[src/rtl/control_register_decoder.sv]
`default_nettype none
// ============================================================================
//  Module   : control_register_decoder
//  Purpose  : Parses framed control messages (SYNC, CMD, payload LSB-first,
//             CHK) from the SPI byte stream and maintains the channel mask,
//             trigger level and sample clock divider registers.
//             CHK is the XOR of CMD and all payload bytes.
//  Ports    : clk            - system clock, rising edge
//             rst            - asynchronous active-high reset
//             spi_byte       - received SPI byte
//             spi_byte_valid - spi_byte is consumed this cycle when high
//             channel_mask   - enabled channels (NUM_CHANNELS bits)
//             trigger_level  - trigger threshold
//             clock_divider  - sample clock divider
//             config_update  - one-cycle pulse, a register was committed
//             error          - one-cycle pulse, a frame was dropped
//  Revision : 1.0 - initial release
// ============================================================================
module control_register_decoder #(
    parameter int         NUM_CHANNELS   = 8,
    parameter logic [7:0] SYNC_BYTE      = 8'hFE,
    parameter int         TIMEOUT_CYCLES = 1024
) (
    input  logic                    clk,
    input  logic                    rst,
    input  logic [7:0]              spi_byte,
    input  logic                    spi_byte_valid,
    output logic [NUM_CHANNELS-1:0] channel_mask,
    output logic [7:0]              trigger_level,
    output logic [15:0]             clock_divider,
    output logic                    config_update,
    output logic                    error
);

    localparam int c_mask_bytes   = (NUM_CHANNELS + 7) / 8;
    // Shadow must hold the longest payload: the mask or the 2-byte divider.
    localparam int c_shadow_bytes = (c_mask_bytes > 2) ? c_mask_bytes : 2;
    localparam int c_idx_w        = $clog2(c_shadow_bytes) + 1;
    localparam int c_tmr_w        = $clog2(TIMEOUT_CYCLES);

    localparam logic [c_tmr_w-1:0] c_tmr_last = c_tmr_w'(TIMEOUT_CYCLES - 1);

    localparam logic [7:0] c_cmd_mask    = 8'h01;
    localparam logic [7:0] c_cmd_trigger = 8'h02;
    localparam logic [7:0] c_cmd_divider = 8'h03;

    localparam logic [1:0] c_st_idle    = 2'd0;
    localparam logic [1:0] c_st_cmd     = 2'd1;
    localparam logic [1:0] c_st_payload = 2'd2;
    localparam logic [1:0] c_st_check   = 2'd3;

    logic [1:0]                  r_state;
    logic [7:0]                  r_cmd;
    logic [c_idx_w-1:0]          r_len;
    logic [c_idx_w-1:0]          r_idx;
    logic [7:0]                  r_chk;
    logic [c_shadow_bytes*8-1:0] r_shadow;
    logic [c_tmr_w-1:0]          r_timer;
    logic [NUM_CHANNELS-1:0]     r_channel_mask;
    logic [7:0]                  r_trigger_level;
    logic [15:0]                 r_clock_divider;
    logic                        r_config_update;
    logic                        r_error;

    logic                        w_cmd_known;
    logic [c_idx_w-1:0]          w_cmd_len;

    // Payload length lookup for the byte currently on the bus (used in CMD).
    always_comb begin
        w_cmd_known = 1'b0;
        w_cmd_len   = '0;
        case (spi_byte)
            c_cmd_mask: begin
                w_cmd_known = 1'b1;
                w_cmd_len   = c_idx_w'(c_mask_bytes);
            end
            c_cmd_trigger: begin
                w_cmd_known = 1'b1;
                w_cmd_len   = c_idx_w'(1);
            end
            c_cmd_divider: begin
                w_cmd_known = 1'b1;
                w_cmd_len   = c_idx_w'(2);
            end
            default: begin
                w_cmd_known = 1'b0;
                w_cmd_len   = '0;
            end
        endcase
    end

    always_ff @(posedge clk or posedge rst) begin
        if (rst) begin
            r_state         <= c_st_idle;
            r_cmd           <= '0;
            r_len           <= '0;
            r_idx           <= '0;
            r_chk           <= '0;
            r_shadow        <= '0;
            r_timer         <= '0;
            r_channel_mask  <= '0;
            r_trigger_level <= 8'h80;
            r_clock_divider <= '0;
            r_config_update <= 1'b0;
            r_error         <= 1'b0;
        end else begin
            r_config_update <= 1'b0;
            r_error         <= 1'b0;

            // Inter-byte timeout: only armed while a frame is in progress.
            if (r_state == c_st_idle || spi_byte_valid) begin
                r_timer <= '0;
            end else if (r_timer == c_tmr_last) begin
                r_timer <= '0;
                r_error <= 1'b1;
                r_state <= c_st_idle;
            end else begin
                r_timer <= r_timer + c_tmr_w'(1);
            end

            if (spi_byte_valid) begin
                case (r_state)
                    c_st_idle: begin
                        if (spi_byte == SYNC_BYTE) begin
                            r_state <= c_st_cmd;
                        end
                    end
                    c_st_cmd: begin
                        if (w_cmd_known) begin
                            r_cmd    <= spi_byte;
                            r_len    <= w_cmd_len;
                            r_idx    <= '0;
                            r_chk    <= spi_byte;
                            r_shadow <= '0;
                            r_state  <= c_st_payload;
                        end else begin
                            r_error <= 1'b1;
                            r_state <= c_st_idle;
                        end
                    end
                    c_st_payload: begin
                        for (int b = 0; b < c_shadow_bytes; b++) begin
                            if (r_idx == c_idx_w'(b)) begin
                                r_shadow[b*8 +: 8] <= spi_byte;
                            end
                        end
                        r_chk <= r_chk ^ spi_byte;
                        r_idx <= r_idx + c_idx_w'(1);
                        if (r_idx == r_len - c_idx_w'(1)) begin
                            r_state <= c_st_check;
                        end
                    end
                    default: begin
                        // CHECK: commit the whole shadow at once or drop it.
                        if (spi_byte == r_chk) begin
                            case (r_cmd)
                                c_cmd_mask:    r_channel_mask  <= r_shadow[NUM_CHANNELS-1:0];
                                c_cmd_trigger: r_trigger_level <= r_shadow[7:0];
                                default:       r_clock_divider <= r_shadow[15:0];
                            endcase
                            r_config_update <= 1'b1;
                        end else begin
                            r_error <= 1'b1;
                        end
                        r_state <= c_st_idle;
                    end
                endcase
            end
        end
    end

    assign channel_mask  = r_channel_mask;
    assign trigger_level = r_trigger_level;
    assign clock_divider = r_clock_divider;
    assign config_update = r_config_update;
    assign error         = r_error;

endmodule
`default_nettype wire

[config.mk]
export PLATFORM = asap7
export DESIGN_NAME = control_register_decoder
export DESIGN_NICKNAME = d
export VERILOG_FILES = /design/src/rtl/control_register_decoder.sv
export SDC_FILE = /design/constraint.sdc
export NUM_CORES = 1
export LEC_CHECK = 0
export BUFFER_PORTS_ARGS = -buffer_cell BUFx3_ASAP7_75t_R
export CORE_ASPECT_RATIO = 1.1
export CORE_MARGIN = 1.2
export CORE_UTILIZATION = 59
export CORNER = WC
export DETAILED_ROUTE_END_ITERATION = 6
export PLACE_DENSITY_LB_ADDON = 0.08
export SETUP_SLACK_MARGIN = 40.0
export SYNTH_ARGS = -nofsm -noshare
export SYNTH_HDL_FRONTEND = slang
export SYNTH_SLANG_ARGS = --single-unit
[constraint.sdc]
# times in ps, capacitances in fF
create_clock -name clk -period 710 [get_ports clk]
set_input_delay 35.5 -clock clk [delete_from_list [all_inputs] [get_ports clk]]
set_output_delay 35.5 -clock clk [all_outputs]
set_load 2 [all_outputs]
Word level (Yosys, flattened, before mapping):

Index checks and enable logic that the tools add are counted.

* $add $sub $neg: 3
* bitwise operators: 3
* multiplexer cells: 28
* equal/unequal tests: 15
* reductions and logical operators: 16

Operator list (number)
* $pmux W16 S2: 1
* $eq A8 B2 Y1 const B: 3
* $mux W8: 3
* $mux W10: 2
* $reduce_and A4 Y1: 5
* $eq A8 B1 Y1 const B: 2
* $mux W16: 1
* $pmux W8 S2: 1
* $mux W2: 7
* $add A10 B1 Y10 const B: 1
* $eq A10 B10 Y1 const B: 1
* $mux W1: 9
* $eq A8 B8 Y1: 1
* $eq A8 B8 Y1 const B: 1
* $pmux W2 S2: 2
* $xor A8 B8 Y8: 1
* $ne A2 B2 Y1 const B: 3
* $pmux W2 S3: 1
* $reduce_and A3 Y1: 2
* $reduce_or A2 Y1: 3
* $reduce_or A3 Y1: 2
* $eq A2 B1 Y1 const B: 2
* $logic_not A2 Y1: 2
* $add A2 B1 Y2 const B: 1
* other kinds (7): 8

* flip-flop bits (word level): 82
* bits of input ports: 11
* word-level logic and storage cells: 78

Depth between registers and ports, before layout:

Gate-level depths: netlist of run 1.

* depth in word-level cells: 6
* mapped depth: 8

Least setup slack after synthesis of run 1:

OpenSTA, ideal clock, no wires.

* kind: register -> register
* start point: register r_chk[4]
* end point: register r_clock_divider[8] (netlist: clock_divider[8])
* required time: 676.0 ps
* setup time: 34.0 ps
* cell stages (with the launch flop): 7
* period minus slack after synthesis: 468.9 ps
* slack: 241.1 ps
* arrival time: 434.9 ps
* cells stage by stage: DFFASRHQNx1 XNOR2x2 OR5x1 OR5x2 BUFx6f NAND2x1 OA21x2

* cells in the longest elaborated chain, start to end: 2

Ends and longest elaborated chain
* start, declared: RTL line 56 `logic [7:0] r_chk;`
* start signal, assigned: RTL line 133 `r_chk <= spi_byte;`
* start signal, assigned: RTL line 147 `r_chk <= r_chk ^ spi_byte;`
* $eq A8 B8 Y1: RTL line 155 `if (spi_byte == r_chk) begin`
* $reduce_and A4 Y1 (no source line)
* end signal, assigned: RTL line 159 `default: r_clock_divider <= r_shadow[15:0];`
* end, declared: RTL line 61 `logic [15:0] r_clock_divider;`

Every way passes these cells.
A chain may end at the register's enable or synchronous reset.

Worst setup path in the final report of run 1:

* start point: register r_chk[4]
* end point: register r_clock_divider[5] (netlist: clock_divider[5])

Same word-level chain as after synthesis.

==> implementation parameters, run 1 <==
Parameter                              Value

Run status
  Outcome    finished clean

Power and ir drop
  Peak supply drop    1260 µV
  PwrDens    3560 nW/µm²
  Leakage power    729 nW

Die
  Initial Utilization    61.0%
  Top Ports    45
  Area of the die    155 µm²
  Chip Height    12.9 µm
  Core outline area    97.5 µm²
  Number of cell rows    38
  Width of the chip    12.0 µm

Synthesis
  Asr flop ratio synth    100%
  Distinct cells, synth    32
  XOR/XNOR share of the synthesized area    2.18%
  Synthesis-stage register bit count    82
  Dominant combinational cell family by area after synthesis    compound AO/OA/AOI/OAI gates
  Synthesized cell area    59.5 µm²
  Post-synthesis simple-gate area fraction    17.6%
  Area fraction in compound gates after synthesis    19.4%
  Primary flip-flop cell chosen by synthesis mapping    DFFASRHQNx1
  Synth Instances    392
  Synth warnings    1
  Fraction of the yosys area taken by sequential cells    52.3%
  Synthesized area per cell    0.152 µm²
  Adder-cell area share of the yosys netlist    0%

Clocking
  TritonCTS clock tree    done
  Clock tree root buffer cell    BUFx2
  Post-CTS repair timing setup buffer count    0
  Clock latency reported for the late side of the worst-skew pair    99 ps
  Resized cells post-CTS    0
  CTS buffer count    9
  Register clock-pin slew on the reported worst setup and hold paths    59 ps
  Clk sinks    82
  Clock Path Buffers    2
  Htree depth    3

Critical path
  Number of cell instances on the worst register-to-register path    5
  Data required time at the worst endpoint    777 ps
  Category of the critical setup timing path    reg2reg
  Setup crit end kind    register
  Worst flop-to-flop path endpoint    clock_divider[5]
  Max FO, Critical Path    24
  Startpoint type of the worst setup path    register
  Setup slack of the worst register-to-register path    172 ps
  Beginning of the worst register-to-register path    r_chk[4]
  Crit path arrival time    606 ps

Run
  Number of violations of the max-capacitance limit    0

Cells and area
  Fraction of layout cells with a size suffix above 1    30.1%
  Number of standard cells in the final layout excluding fillers    615
  Fin nets    546
  Sequential cell area    31.1 µm²
  Fillers    530
  Commonest non-fill, non-tap cells in the layout    DFFASRHQNx1 (82), TIEHIx1 (82), INVx1 (57)
  Diode insertion count for antenna repair    0
  Post-route standard cell area excluding fillers    70.2 µm²
  Area of the multi-input gates    23.3 µm²
  Area growth syn-to-layout    18.1%

Drt
  Average wire per standard cell    1.72 µm
  Routed WL    1.06 mm
  Violation count after the first detailed-routing iteration    125
  DRC violations left    0
  M2 wire length    385 µm
  Wire length on M3    558 µm
  Routed via count divided by cell count    6.44
  Pre-Repair DR Iteration Count    4
  Via count of the routed design    3961
  WL M4    78 µm
  Number of nets still failing antenna checks after routing    0

Placed design
  Total placed instance area    66.8 µm²
  Weighted congestion at the end of routability-driven global placement    0.545
  Inst Count DP    571
  Total half-perimeter wirelength after legalization and detailed placement    749 µm
  Count of buffers from port buffering    44

STA
  Final hold violation count    0
  Final setup violating endpoints    0
  Total Negative Setup Slacks    0 ps
  Skew final    9.57 ps
  Post-layout min period    538 ps
  Unrepaired setup endpoints after global routing    false
  Max Transition Viols Final    0
  Achievable frequency    1.86 GHz
  Final period util    75.8%
  Worst-Margin Slew    257 ps
  Worst slew slack as a fraction of its limit    19.7%

Hold path
  Startpoint of the most critical hold path    spi_byte_valid
  Class of the tightest hold or removal check    in2reg
  Capture endpoint of the worst hold path    config_update
  Number of cells on the worst hold path    4

Global routing
  Maximum number of pins on one net before global-route repair    32
  Global router's overall resource usage    8.74%
  Global-route wire length before repair    1.78 mm
  Via count of the first global-routing pass    3732
  Final global-route overflow total    0
## report_power, final
| part | leakage (nW) | internal (W) | switching (W) |
|---|---|---|---|
| Combinational | 499 | 0.0000297 | 0.0000298 |
| Clock | 20.6 | 0.0000204 | 0.0000354 |
| Sequential | 209 | 0.000112 | 0.0000219 |
| Total | 729 | 0.000162 | 0.0000871 |
## area by class of cell
type | instances | share of cell area, %
Clock buffer | 11 | 1.47
Tie cell | 82 | 5.11
Multi-Input combinational cell | 226 | 33.1
Clock inverter | 4 | 0.436
Inverter | 59 | 3.74
Timing Repair Buffer | 75 | 8.70
Sequential cell | 82 | 44.3
Tap cell | 76 | 3.16
## per-stage QoR
stage	hold slack (ps)	setup WS (ps)	power [W]	util (%)
2_1_floorplan	41.6	174	0.000190	-
3_3_place_gp	62.4	197	0.000193	68.5
3_5_place_dp	62.7	186	0.000194	68.5
4_1_cts	1.15	176	0.000250	71.9
5_1_grt	9.97	162	0.000259	72.0
6_report	19.5	172	0.000250	72.0
## timing repair
action	in CTS	in global routing
setup endpoints to repair	0	0
hold buffers	28	1
endpoints found under the hold margin	50	1
## kinds of logic (layout without fill, tap and decap cells)
family          after synthesis  count (layout)
simple gates                111             111
compound gates              107             107
buf+inv                      83             149
flops                        82              82
xor+xnor                      8               8
other cells                   1              82
## state kept, by name, indices dropped and copies added (netlist names)
register,count
r_idx,2
r_state,2
trigger_level,8
clock_divider,16
r_chk,8
r_len,2
r_cmd,8
error,1
config_update,1
r_timer,10
channel_mask,8
r_shadow,16
## per-layer routing
| layer | vias to the layer above | share of wire, % | global-route usage, % |
|---|---|---|---|
| M7 | - | 0 | 0 |
| M4 | 41 | 7.4 | 1.79 |
| M1 | 1490 | - | - |
| M5 | 0 | 3.1 | 3.13 |
| M2 | 2206 | 36 | 19.1 |
| M3 | 224 | 53 | 18.6 |
| M6 | 0 | 0 | 0 |
## Yosys cell counts, types with 2 or more instances
master,count,share of area [%]
DFFASRHQNx1,82,52
OR3x1,5,0.74
NAND2x1,23,3.4
AND4x1,5,0.86
NOR2x1,18,2.6
AO32x1,9,1.8
AND2x4,4,0.98
BUFx6f,4,0.98
AO21x1,21,3.1
OA21x2,28,4.8
BUFx2,5,0.61
OR4x1,7,1.2
OR2x2,10,1.5
INVx1,58,4.3
OA211x2,5,0.98
AOI21x1,40,7.8
OAI22x1,2,0.49
NOR2x2,2,0.49
BUFx3,12,1.8
OR5x1,3,0.59
BUFx4f,2,0.39
XNOR2x2,4,1.1
XOR2x2,3,0.81
AND3x1,19,2.8
OAI21x1,2,0.39
AND2x2,13,1.9
## worst max path at each step
stage / start / to / slack, ps / cells past startpoint
floorplan: rst / trigger_level[7] / 174 / 1
global placement: r_chk[4] / clock_divider[6] / 197 / 5
detailed placement: r_chk[4] / clock_divider[5] / 186 / 5
CTS: r_chk[4] / clock_divider[5] / 176 / 5
global route: r_chk[4] / clock_divider[5] / 162 / 5
finish: r_chk[4] / clock_divider[5] / 172 / 5
## critical path, stage by stage (launching register included)
cell         delay, ps
DFFASRHQNx1        118
XNOR2x2             64
OR5x1               82
OR5x2              150
AND2x2              64
AOI21x1             20
No activity file was read; power rests on OpenSTA's default activity.
==> inputs of run 2 (changes only) <==
--- a/config.mk
+++ b/config.mk
@@ -5,10 +5,11 @@
 export SDC_FILE = /design/constraint.sdc
 export NUM_CORES = 1
 export LEC_CHECK = 0
+export ABC_AREA = 1
 export BUFFER_PORTS_ARGS = -buffer_cell BUFx3_ASAP7_75t_R
 export CORE_ASPECT_RATIO = 1.1
 export CORE_MARGIN = 1.2
-export CORE_UTILIZATION = 59
+export CORE_UTILIZATION = 54
 export CORNER = WC
 export DETAILED_ROUTE_END_ITERATION = 6
 export PLACE_DENSITY_LB_ADDON = 0.08
==> constraint.sdc (replaced) <==
# times in ps, capacitances in fF
create_clock -name clk -period 445 [get_ports clk]
set_input_delay 22.25 -clock clk [delete_from_list [all_inputs] [get_ports clk]]
set_output_delay 22.25 -clock clk [all_outputs]
set_load 2 [all_outputs]
==> run 2 against run 1 <==
  * Synthesized area grew 6.1%
  * Design area grew 10%
  * Clock power grew 95%
  * Clock skew shrank 3.5 ps
  * Critical path type unchanged
  * Register-to-register slack lost 130 ps
==> implementation parameters, run 2 <==
Parameter                              Value

STA
  Post-layout min period    400 ps
  Worst slew slack as a fraction of its limit    45.8%
  Unrepaired setup endpoints after global routing    true
  Final setup violating endpoints    0
  Achievable frequency    2.50 GHz
  Skew final    6.04 ps
  Final period util    89.8%
  Worst-Margin Slew    173 ps
  Total Negative Setup Slacks    0 ps
  Max Transition Viols Final    0
  Final hold violation count    0

Clocking
  TritonCTS clock tree    done
  Clock latency reported for the late side of the worst-skew pair    93 ps
  Register clock-pin slew on the reported worst setup and hold paths    33 ps
  Clock tree root buffer cell    BUFx4
  Clk sinks    82
  Clock Path Buffers    2
  Htree depth    3
  CTS buffer count    9

Synthesis
  Synthesis-stage register bit count    82
  Synth warnings    1
  Distinct cells, synth    33
  List of most frequent post-synthesis cells    OAI21x1 (92), DFFASRHQNx1 (82), INVx1 (56), NAND2x1 (39), NOR2x1 (30)
  Synthesized area per cell    0.153 µm²
  Share of the synthesized area in the top cell type    49.3%
  Primary flip-flop cell chosen by synthesis mapping    DFFASRHQNx1
  Most frequent cell after synthesis    OAI21x1
  Asr flop ratio synth    100%
  Cell types occupying the most area after synthesis    DFFASRHQNx1 (49%), OAI21x1 (17%), NAND2x1 (5.4%), NOR2x1 (4.2%), INVx1 (3.9%)
  Fraction of the yosys area taken by sequential cells    49.3%
  Library cell with the largest summed area after synthesis    DFFASRHQNx1
  Synth Instances    413
  Synthesized cell area    63.1 µm²

Power and ir drop
  Peak supply drop    1960 µV
  Leakage power    913 nW
  PwrDens    3280 nW/µm²

Critical path
  Max FO, Critical Path    17
  Critical Path Slowest Stage Cell    DFFASRHQNx1
  Data required time at the worst endpoint    503 ps
  Beginning of the critical path    r_state[1]
  Beginning of the worst register-to-register path    r_state[1]
  CP most frequent cell    OAI21x1
  Longest individual stage delay on the worst path    120 ps
  Crit path arrival time    458 ps
  Startpoint type of the worst setup path    register
  Setup crit end kind    register
  Category of the critical setup timing path    reg2reg
  Cell-by-cell trace of the critical path    NOR2x1, NAND2x1, NOR3x1, NAND3x2, BUFx16f, OAI21x1, OAI21x1

Cells and area
  Fraction of the core area covered by cells at the end of the flow    68.0%
  Fin nets    594
  Commonest non-fill, non-tap cells in the layout    OAI21x1 (92), DFFASRHQNx1 (82), TIEHIx1 (82)
  Most common cell after layout, fill and taps aside    OAI21x1
  Diode insertion count for antenna repair    0
  Fraction of layout cells with a size suffix above 1    25.8%
  Area growth syn-to-layout    22.5%

Die
  Initial Utilization    55.5%
  Area of the die    175 µm²
  Chip Height    13.7 µm
  Core outline area    114 µm²
  Number of cell rows    41
  Width of the chip    12.7 µm
  Top Ports    45

Global routing
  Via count of the first global-routing pass    3729
  Global-route wire length before repair    1.77 mm
  Maximum number of pins on one net before global-route repair    39
  Global router's overall resource usage    7.63%
  Final global-route overflow total    0

Hold path
  Startpoint of the most critical hold path    spi_byte_valid
  Class of the tightest hold or removal check    in2reg

Drt
  Via count of the routed design    4114
  Average wire per standard cell    1.59 µm
  WL M4    85 µm
  Routed WL    1.06 mm
  Wire length on M3    558 µm
  Top routing layer used    M5
  Number of nets still failing antenna checks after routing    0
  Violation count after the first detailed-routing iteration    59
  Routed via count divided by cell count    6.16
  DRC violations left    0
  Pre-Repair DR Iteration Count    3
  M2 wire length    388 µm

Run
  Number of violations of the max-capacitance limit    0

Placed design
  Count of buffers from port buffering    44
  Total half-perimeter wirelength after legalization and detailed placement    779 µm
  Weighted congestion at the end of routability-driven global placement    0.517

Run status
  Outcome    finished clean
[run 2: changes by cell type after synthesis, sizes merged, moves of 9 or more]
cell   before  now
OA21       28    3
NAND2      23   43
OAI21       2   92
NOR2       20   30
BUF        24   15
AOI21      40    4
AO32        9    0
[run 2: worst paths after layout]
| check | cells past startpoint | endpoint | slack, ps |
|---|---|---|---|
| max in group asynchronous | 5 | r_shadow[12] | 280 |
| worst max register to register | 7 | clock_divider[5] | 45 |
| worst min register to register | 1 | clock_divider[13] | 81 |
| worst min-delay path | 4 | r_state[0] | 6 |
| min in group asynchronous | 4 | channel_mask[5] | 15 |
| worst max-delay path | 7 | clock_divider[5] | 45 |
[run 2: kinds of logic after synthesis]
kind of cell / Yosys count / synth area share (%)
DFF: 82 / 49.3
and+or+nand+nor: 124 / 19.9
buffers and inverters: 76 / 7.05
other: 1 / 0.0693
AOI/OAI and AO/OA: 121 / 21.4
xor gates and xnor gates: 9 / 2.31
[run 2: critical path, delay by kind of cell, from the launching register on]
kind | cells | cell delay, ps
simple gates | 4 | 158
compound gates | 2 | 35
flops | 1 | 120
buf+inv | 1 | 46
[run 2: repair_timing]
action / 4_1_cts / 5_1_grt
endpoints found under the setup margin: 48 / 44
hold endpoints to repair: 61 / 1
pin swaps: 3 / 4
hold buffers: 19 / 1
resized for setup: 4 / 7
setup buffers: 10 / 4
cloned: 0 / 2
[run 2: where the power goes]
group	internal, W	switching (W)	total [W]
sequential	0.000119	0.00000346	0.000122
combinational	0.00000716	0.0000140	0.0000219
clock	0.0000557	0.0000535	0.000109
[run 2: layer usage]
metal	GRT usage, %	up-vias
M7	0	-
M3	15.7	202
M6	0	0
M1	-	1580
M2	16.9	2294
M5	2.24	0
M4	2.53	38
[run 2: area by class of cell]
| cell class | count | area [µm²] |
|---|---|---|
| Tie cell | 82 | 3.59 |
| Clock inverter | 1 | 0.0729 |
| Tap cell | 82 | 2.39 |
| Fill cell | 610 | 36.3 |
| Clock buffer | 13 | 1.68 |
| Timing Repair Buffer | 92 | 8.05 |
| Inverter | 61 | 2.80 |
| Multi-Input combinational cell | 255 | 27.6 |
| Sequential cell | 82 | 31.1 |
[run 2: through the flow]
step | std cells | instance area [µm²] | setup slack [ps] | power, W | hold slack, ps
after floorplan | 494 | 66.8 | 37.5 | 0.000141 | 31.9
after global placement | 618 | 72.3 | 24.6 | 0.000145 | 69.6
after detailed placement | 618 | 72.3 | 17.8 | 0.000145 | 69.7
after CTS | 661 | 76.4 | 40.5 | 0.000254 | 1.76
after global routing | 668 | 77.3 | 31.6 | 0.000262 | 1.44
final | 668 | 77.3 | 45.2 | 0.000253 | 6.27
==> inputs of run 3 (changes only) <==
--- a/config.mk
+++ b/config.mk
@@ -7,9 +7,11 @@
 export LEC_CHECK = 0
 export ABC_AREA = 1
 export BUFFER_PORTS_ARGS = -buffer_cell BUFx3_ASAP7_75t_R
+export CELL_PAD_IN_SITES_DETAIL_PLACEMENT = 0
+export CELL_PAD_IN_SITES_GLOBAL_PLACEMENT = 1
 export CORE_ASPECT_RATIO = 1.1
 export CORE_MARGIN = 1.2
-export CORE_UTILIZATION = 54
+export CORE_UTILIZATION = 44
 export CORNER = WC
 export DETAILED_ROUTE_END_ITERATION = 6
 export PLACE_DENSITY_LB_ADDON = 0.08
==> run 3 against run 2 <==
  * Non-clock buffer count increased by 16
  * Critical path depth is 1 higher
  * Count of clock-buffer cells in the layout grew 1
  * Combinational power is essentially flat
  * Worst setup slack lost 5.4 ps
  * Via count up 0.39%
  * Die area rose by 18%
  * Global-route usage fell by 0.35 points
  * Hold slack gained 1.5 ps
  * Critical endpoint is now r_shadow[1]
==> implementation parameters, run 3 (same netlist as run 2, synthesis figures left out) <==
Parameter                              Value

Cells and area
  Commonest non-fill, non-tap cells in the layout    OAI21x1 (92), DFFASRHQNx1 (82), TIEHIx1 (82)
  Area of the multi-input gates    27.6 µm²
  Most common cell after layout, fill and taps aside    OAI21x1
  Fin nets    610
  Fillers    757
  Sequential cell area    31.1 µm²
  Diode insertion count for antenna repair    0
  Number of standard cells in the final layout excluding fillers    693
  Fraction of layout cells with a size suffix above 1    27.9%
  Area growth syn-to-layout    25.1%

STA
  Worst-Margin Slew    174 ps
  Unrepaired setup endpoints after global routing    true
  Final worst-path setup slack    39.8 ps
  Worst slew slack as a fraction of its limit    45.7%
  Skew final    5.59 ps
  Final hold violation count    0
  Total Negative Setup Slacks    0 ps
  Final setup violating endpoints    0
  Final period util    91.1%
  Post-layout min period    405 ps
  Achievable frequency    2.47 GHz
  Max Transition Viols Final    0

Placed design
  Inst Count DP    629
  Count of buffers from port buffering    44
  Post-Place Worst Slack    14.1 ps
  Total half-perimeter wirelength after legalization and detailed placement    846 µm
  Weighted congestion at the end of routability-driven global placement    0.518

Global routing
  Global router's overall resource usage    7.28%
  Via count of the first global-routing pass    3885
  Maximum number of pins on one net before global-route repair    38
  Global-route wire length before repair    1.95 mm
  Final global-route overflow total    0

Critical path
  Number of cell instances on the worst register-to-register path    8
  Crit path arrival time    465 ps
  Max FO, Critical Path    7
  Startpoint type of the worst setup path    register
  Beginning of the critical path    r_state[1]
  Setup crit end kind    register
  Beginning of the worst register-to-register path    r_state[1]
  Category of the critical setup timing path    reg2reg
  Data required time at the worst endpoint    505 ps

Clocking
  Htree depth    3
  CTS buffer count    9
  Clock tree root buffer cell    BUFx4
  Register clock-pin slew on the reported worst setup and hold paths    34 ps
  Clk sinks    82
  Clock Path Buffers    2
  TritonCTS clock tree    done
  Clock latency reported for the late side of the worst-skew pair    93 ps

Power and ir drop
  Peak supply drop    1100 µV
  Leakage power    957 nW
  PwrDens    3190 nW/µm²

Drt
  Number of nets still failing antenna checks after routing    0
  Pre-Repair DR Iteration Count    2
  Routed WL    1.19 mm
  Average wire per standard cell    1.71 µm
  Routed via count divided by cell count    5.96
  DRC violations left    0
  Violation count after the first detailed-routing iteration    53
  Via count of the routed design    4130

Die
  Number of cell rows    45
  Area of the die    207 µm²
  Width of the chip    13.8 µm
  Chip Height    15.0 µm
  Top Ports    45
  Initial Utilization    45.8%
  Core outline area    138 µm²

Run status
  Outcome    finished clean

Hold path
  Class of the tightest hold or removal check    in2reg
  Number of cells on the worst hold path    4
  Startpoint of the most critical hold path    spi_byte_valid

Run
  Number of violations of the max-capacitance limit    0
[run 3: cell count changes in the layout (fill, tap and decap cells not counted), sizes merged]
cell	before	now
BUF	105	122
[run 3: metal layers]
| metal | vias up | GRT usage [%] | routed length (µm) |
|---|---|---|---|
| M1 | 1614 | - | - |
| M2 | 2337 | 16.3 | 470 |
| M3 | 145 | 14.7 | 609 |
| M4 | 34 | 1.70 | 66 |
| M5 | 0 | 2.88 | 39 |
| M6 | 0 | 0 | 0 |
| M7 | - | 0 | 0 |
[run 3: stage by stage]
stage	total power, W	utilization, %	instance area (µm²)	hold WS [ps]
floorplan	0.000141	-	66.8	31.9
global placement	0.000145	52.8	72.8	69.4
detailed placement	0.000145	52.8	72.8	69.8
CTS	0.000254	56.3	77.5	2.22
global route	0.000261	57.3	78.9	1.14
finish	0.000252	57.3	78.9	7.77
[run 3: path summary, 6_finish.rpt]
path | slack, ps | to
min reg2reg | 80 | clock_divider[10]
min in group asynchronous | 9 | trigger_level[4]
max in group asynchronous | 280 | r_chk[2]
max | 40 | r_shadow[1]
max reg2reg | 40 | r_shadow[1]
min | 8 | r_state[0]
[run 3: timing repair]
item / CTS / global route
gates resized for setup: 5 / 16
pin swaps: 4 / 4
setup buffers: 16 / 11
cloned: 1 / 2
hold buffers: 19 / 0
endpoints found under the hold margin: 64 / 0
setup endpoints to repair: 59 / 43
[run 3: critical path: stages, from the launching register on]
cell	delay, ps
DFFASRHQNx1	124
BUFx3	46
INVx2	13
NOR2x1	21
AO21x1	36
AND2x2	32
OA21x2	43
BUFx2	39
OAI21x1	17
[run 3: power breakdown]
part | internal, W | leakage, nW | switching [W]
Combinational | 0.00000720 | 735 | 0.0000143
Clock | 0.0000531 | 29.6 | 0.0000541
Sequential | 0.000119 | 193 | 0.00000334
[run 3: cell type report]
type | instances | area share [%]
clock buffers | 14 | 2.09
clock inverters | 1 | 0.0924
flip-flops and latches | 82 | 39.4
inverters | 61 | 3.57
repair buffers | 108 | 12.0
tie cells | 82 | 4.55
multi-input cells | 255 | 35.0
well taps | 90 | 3.33
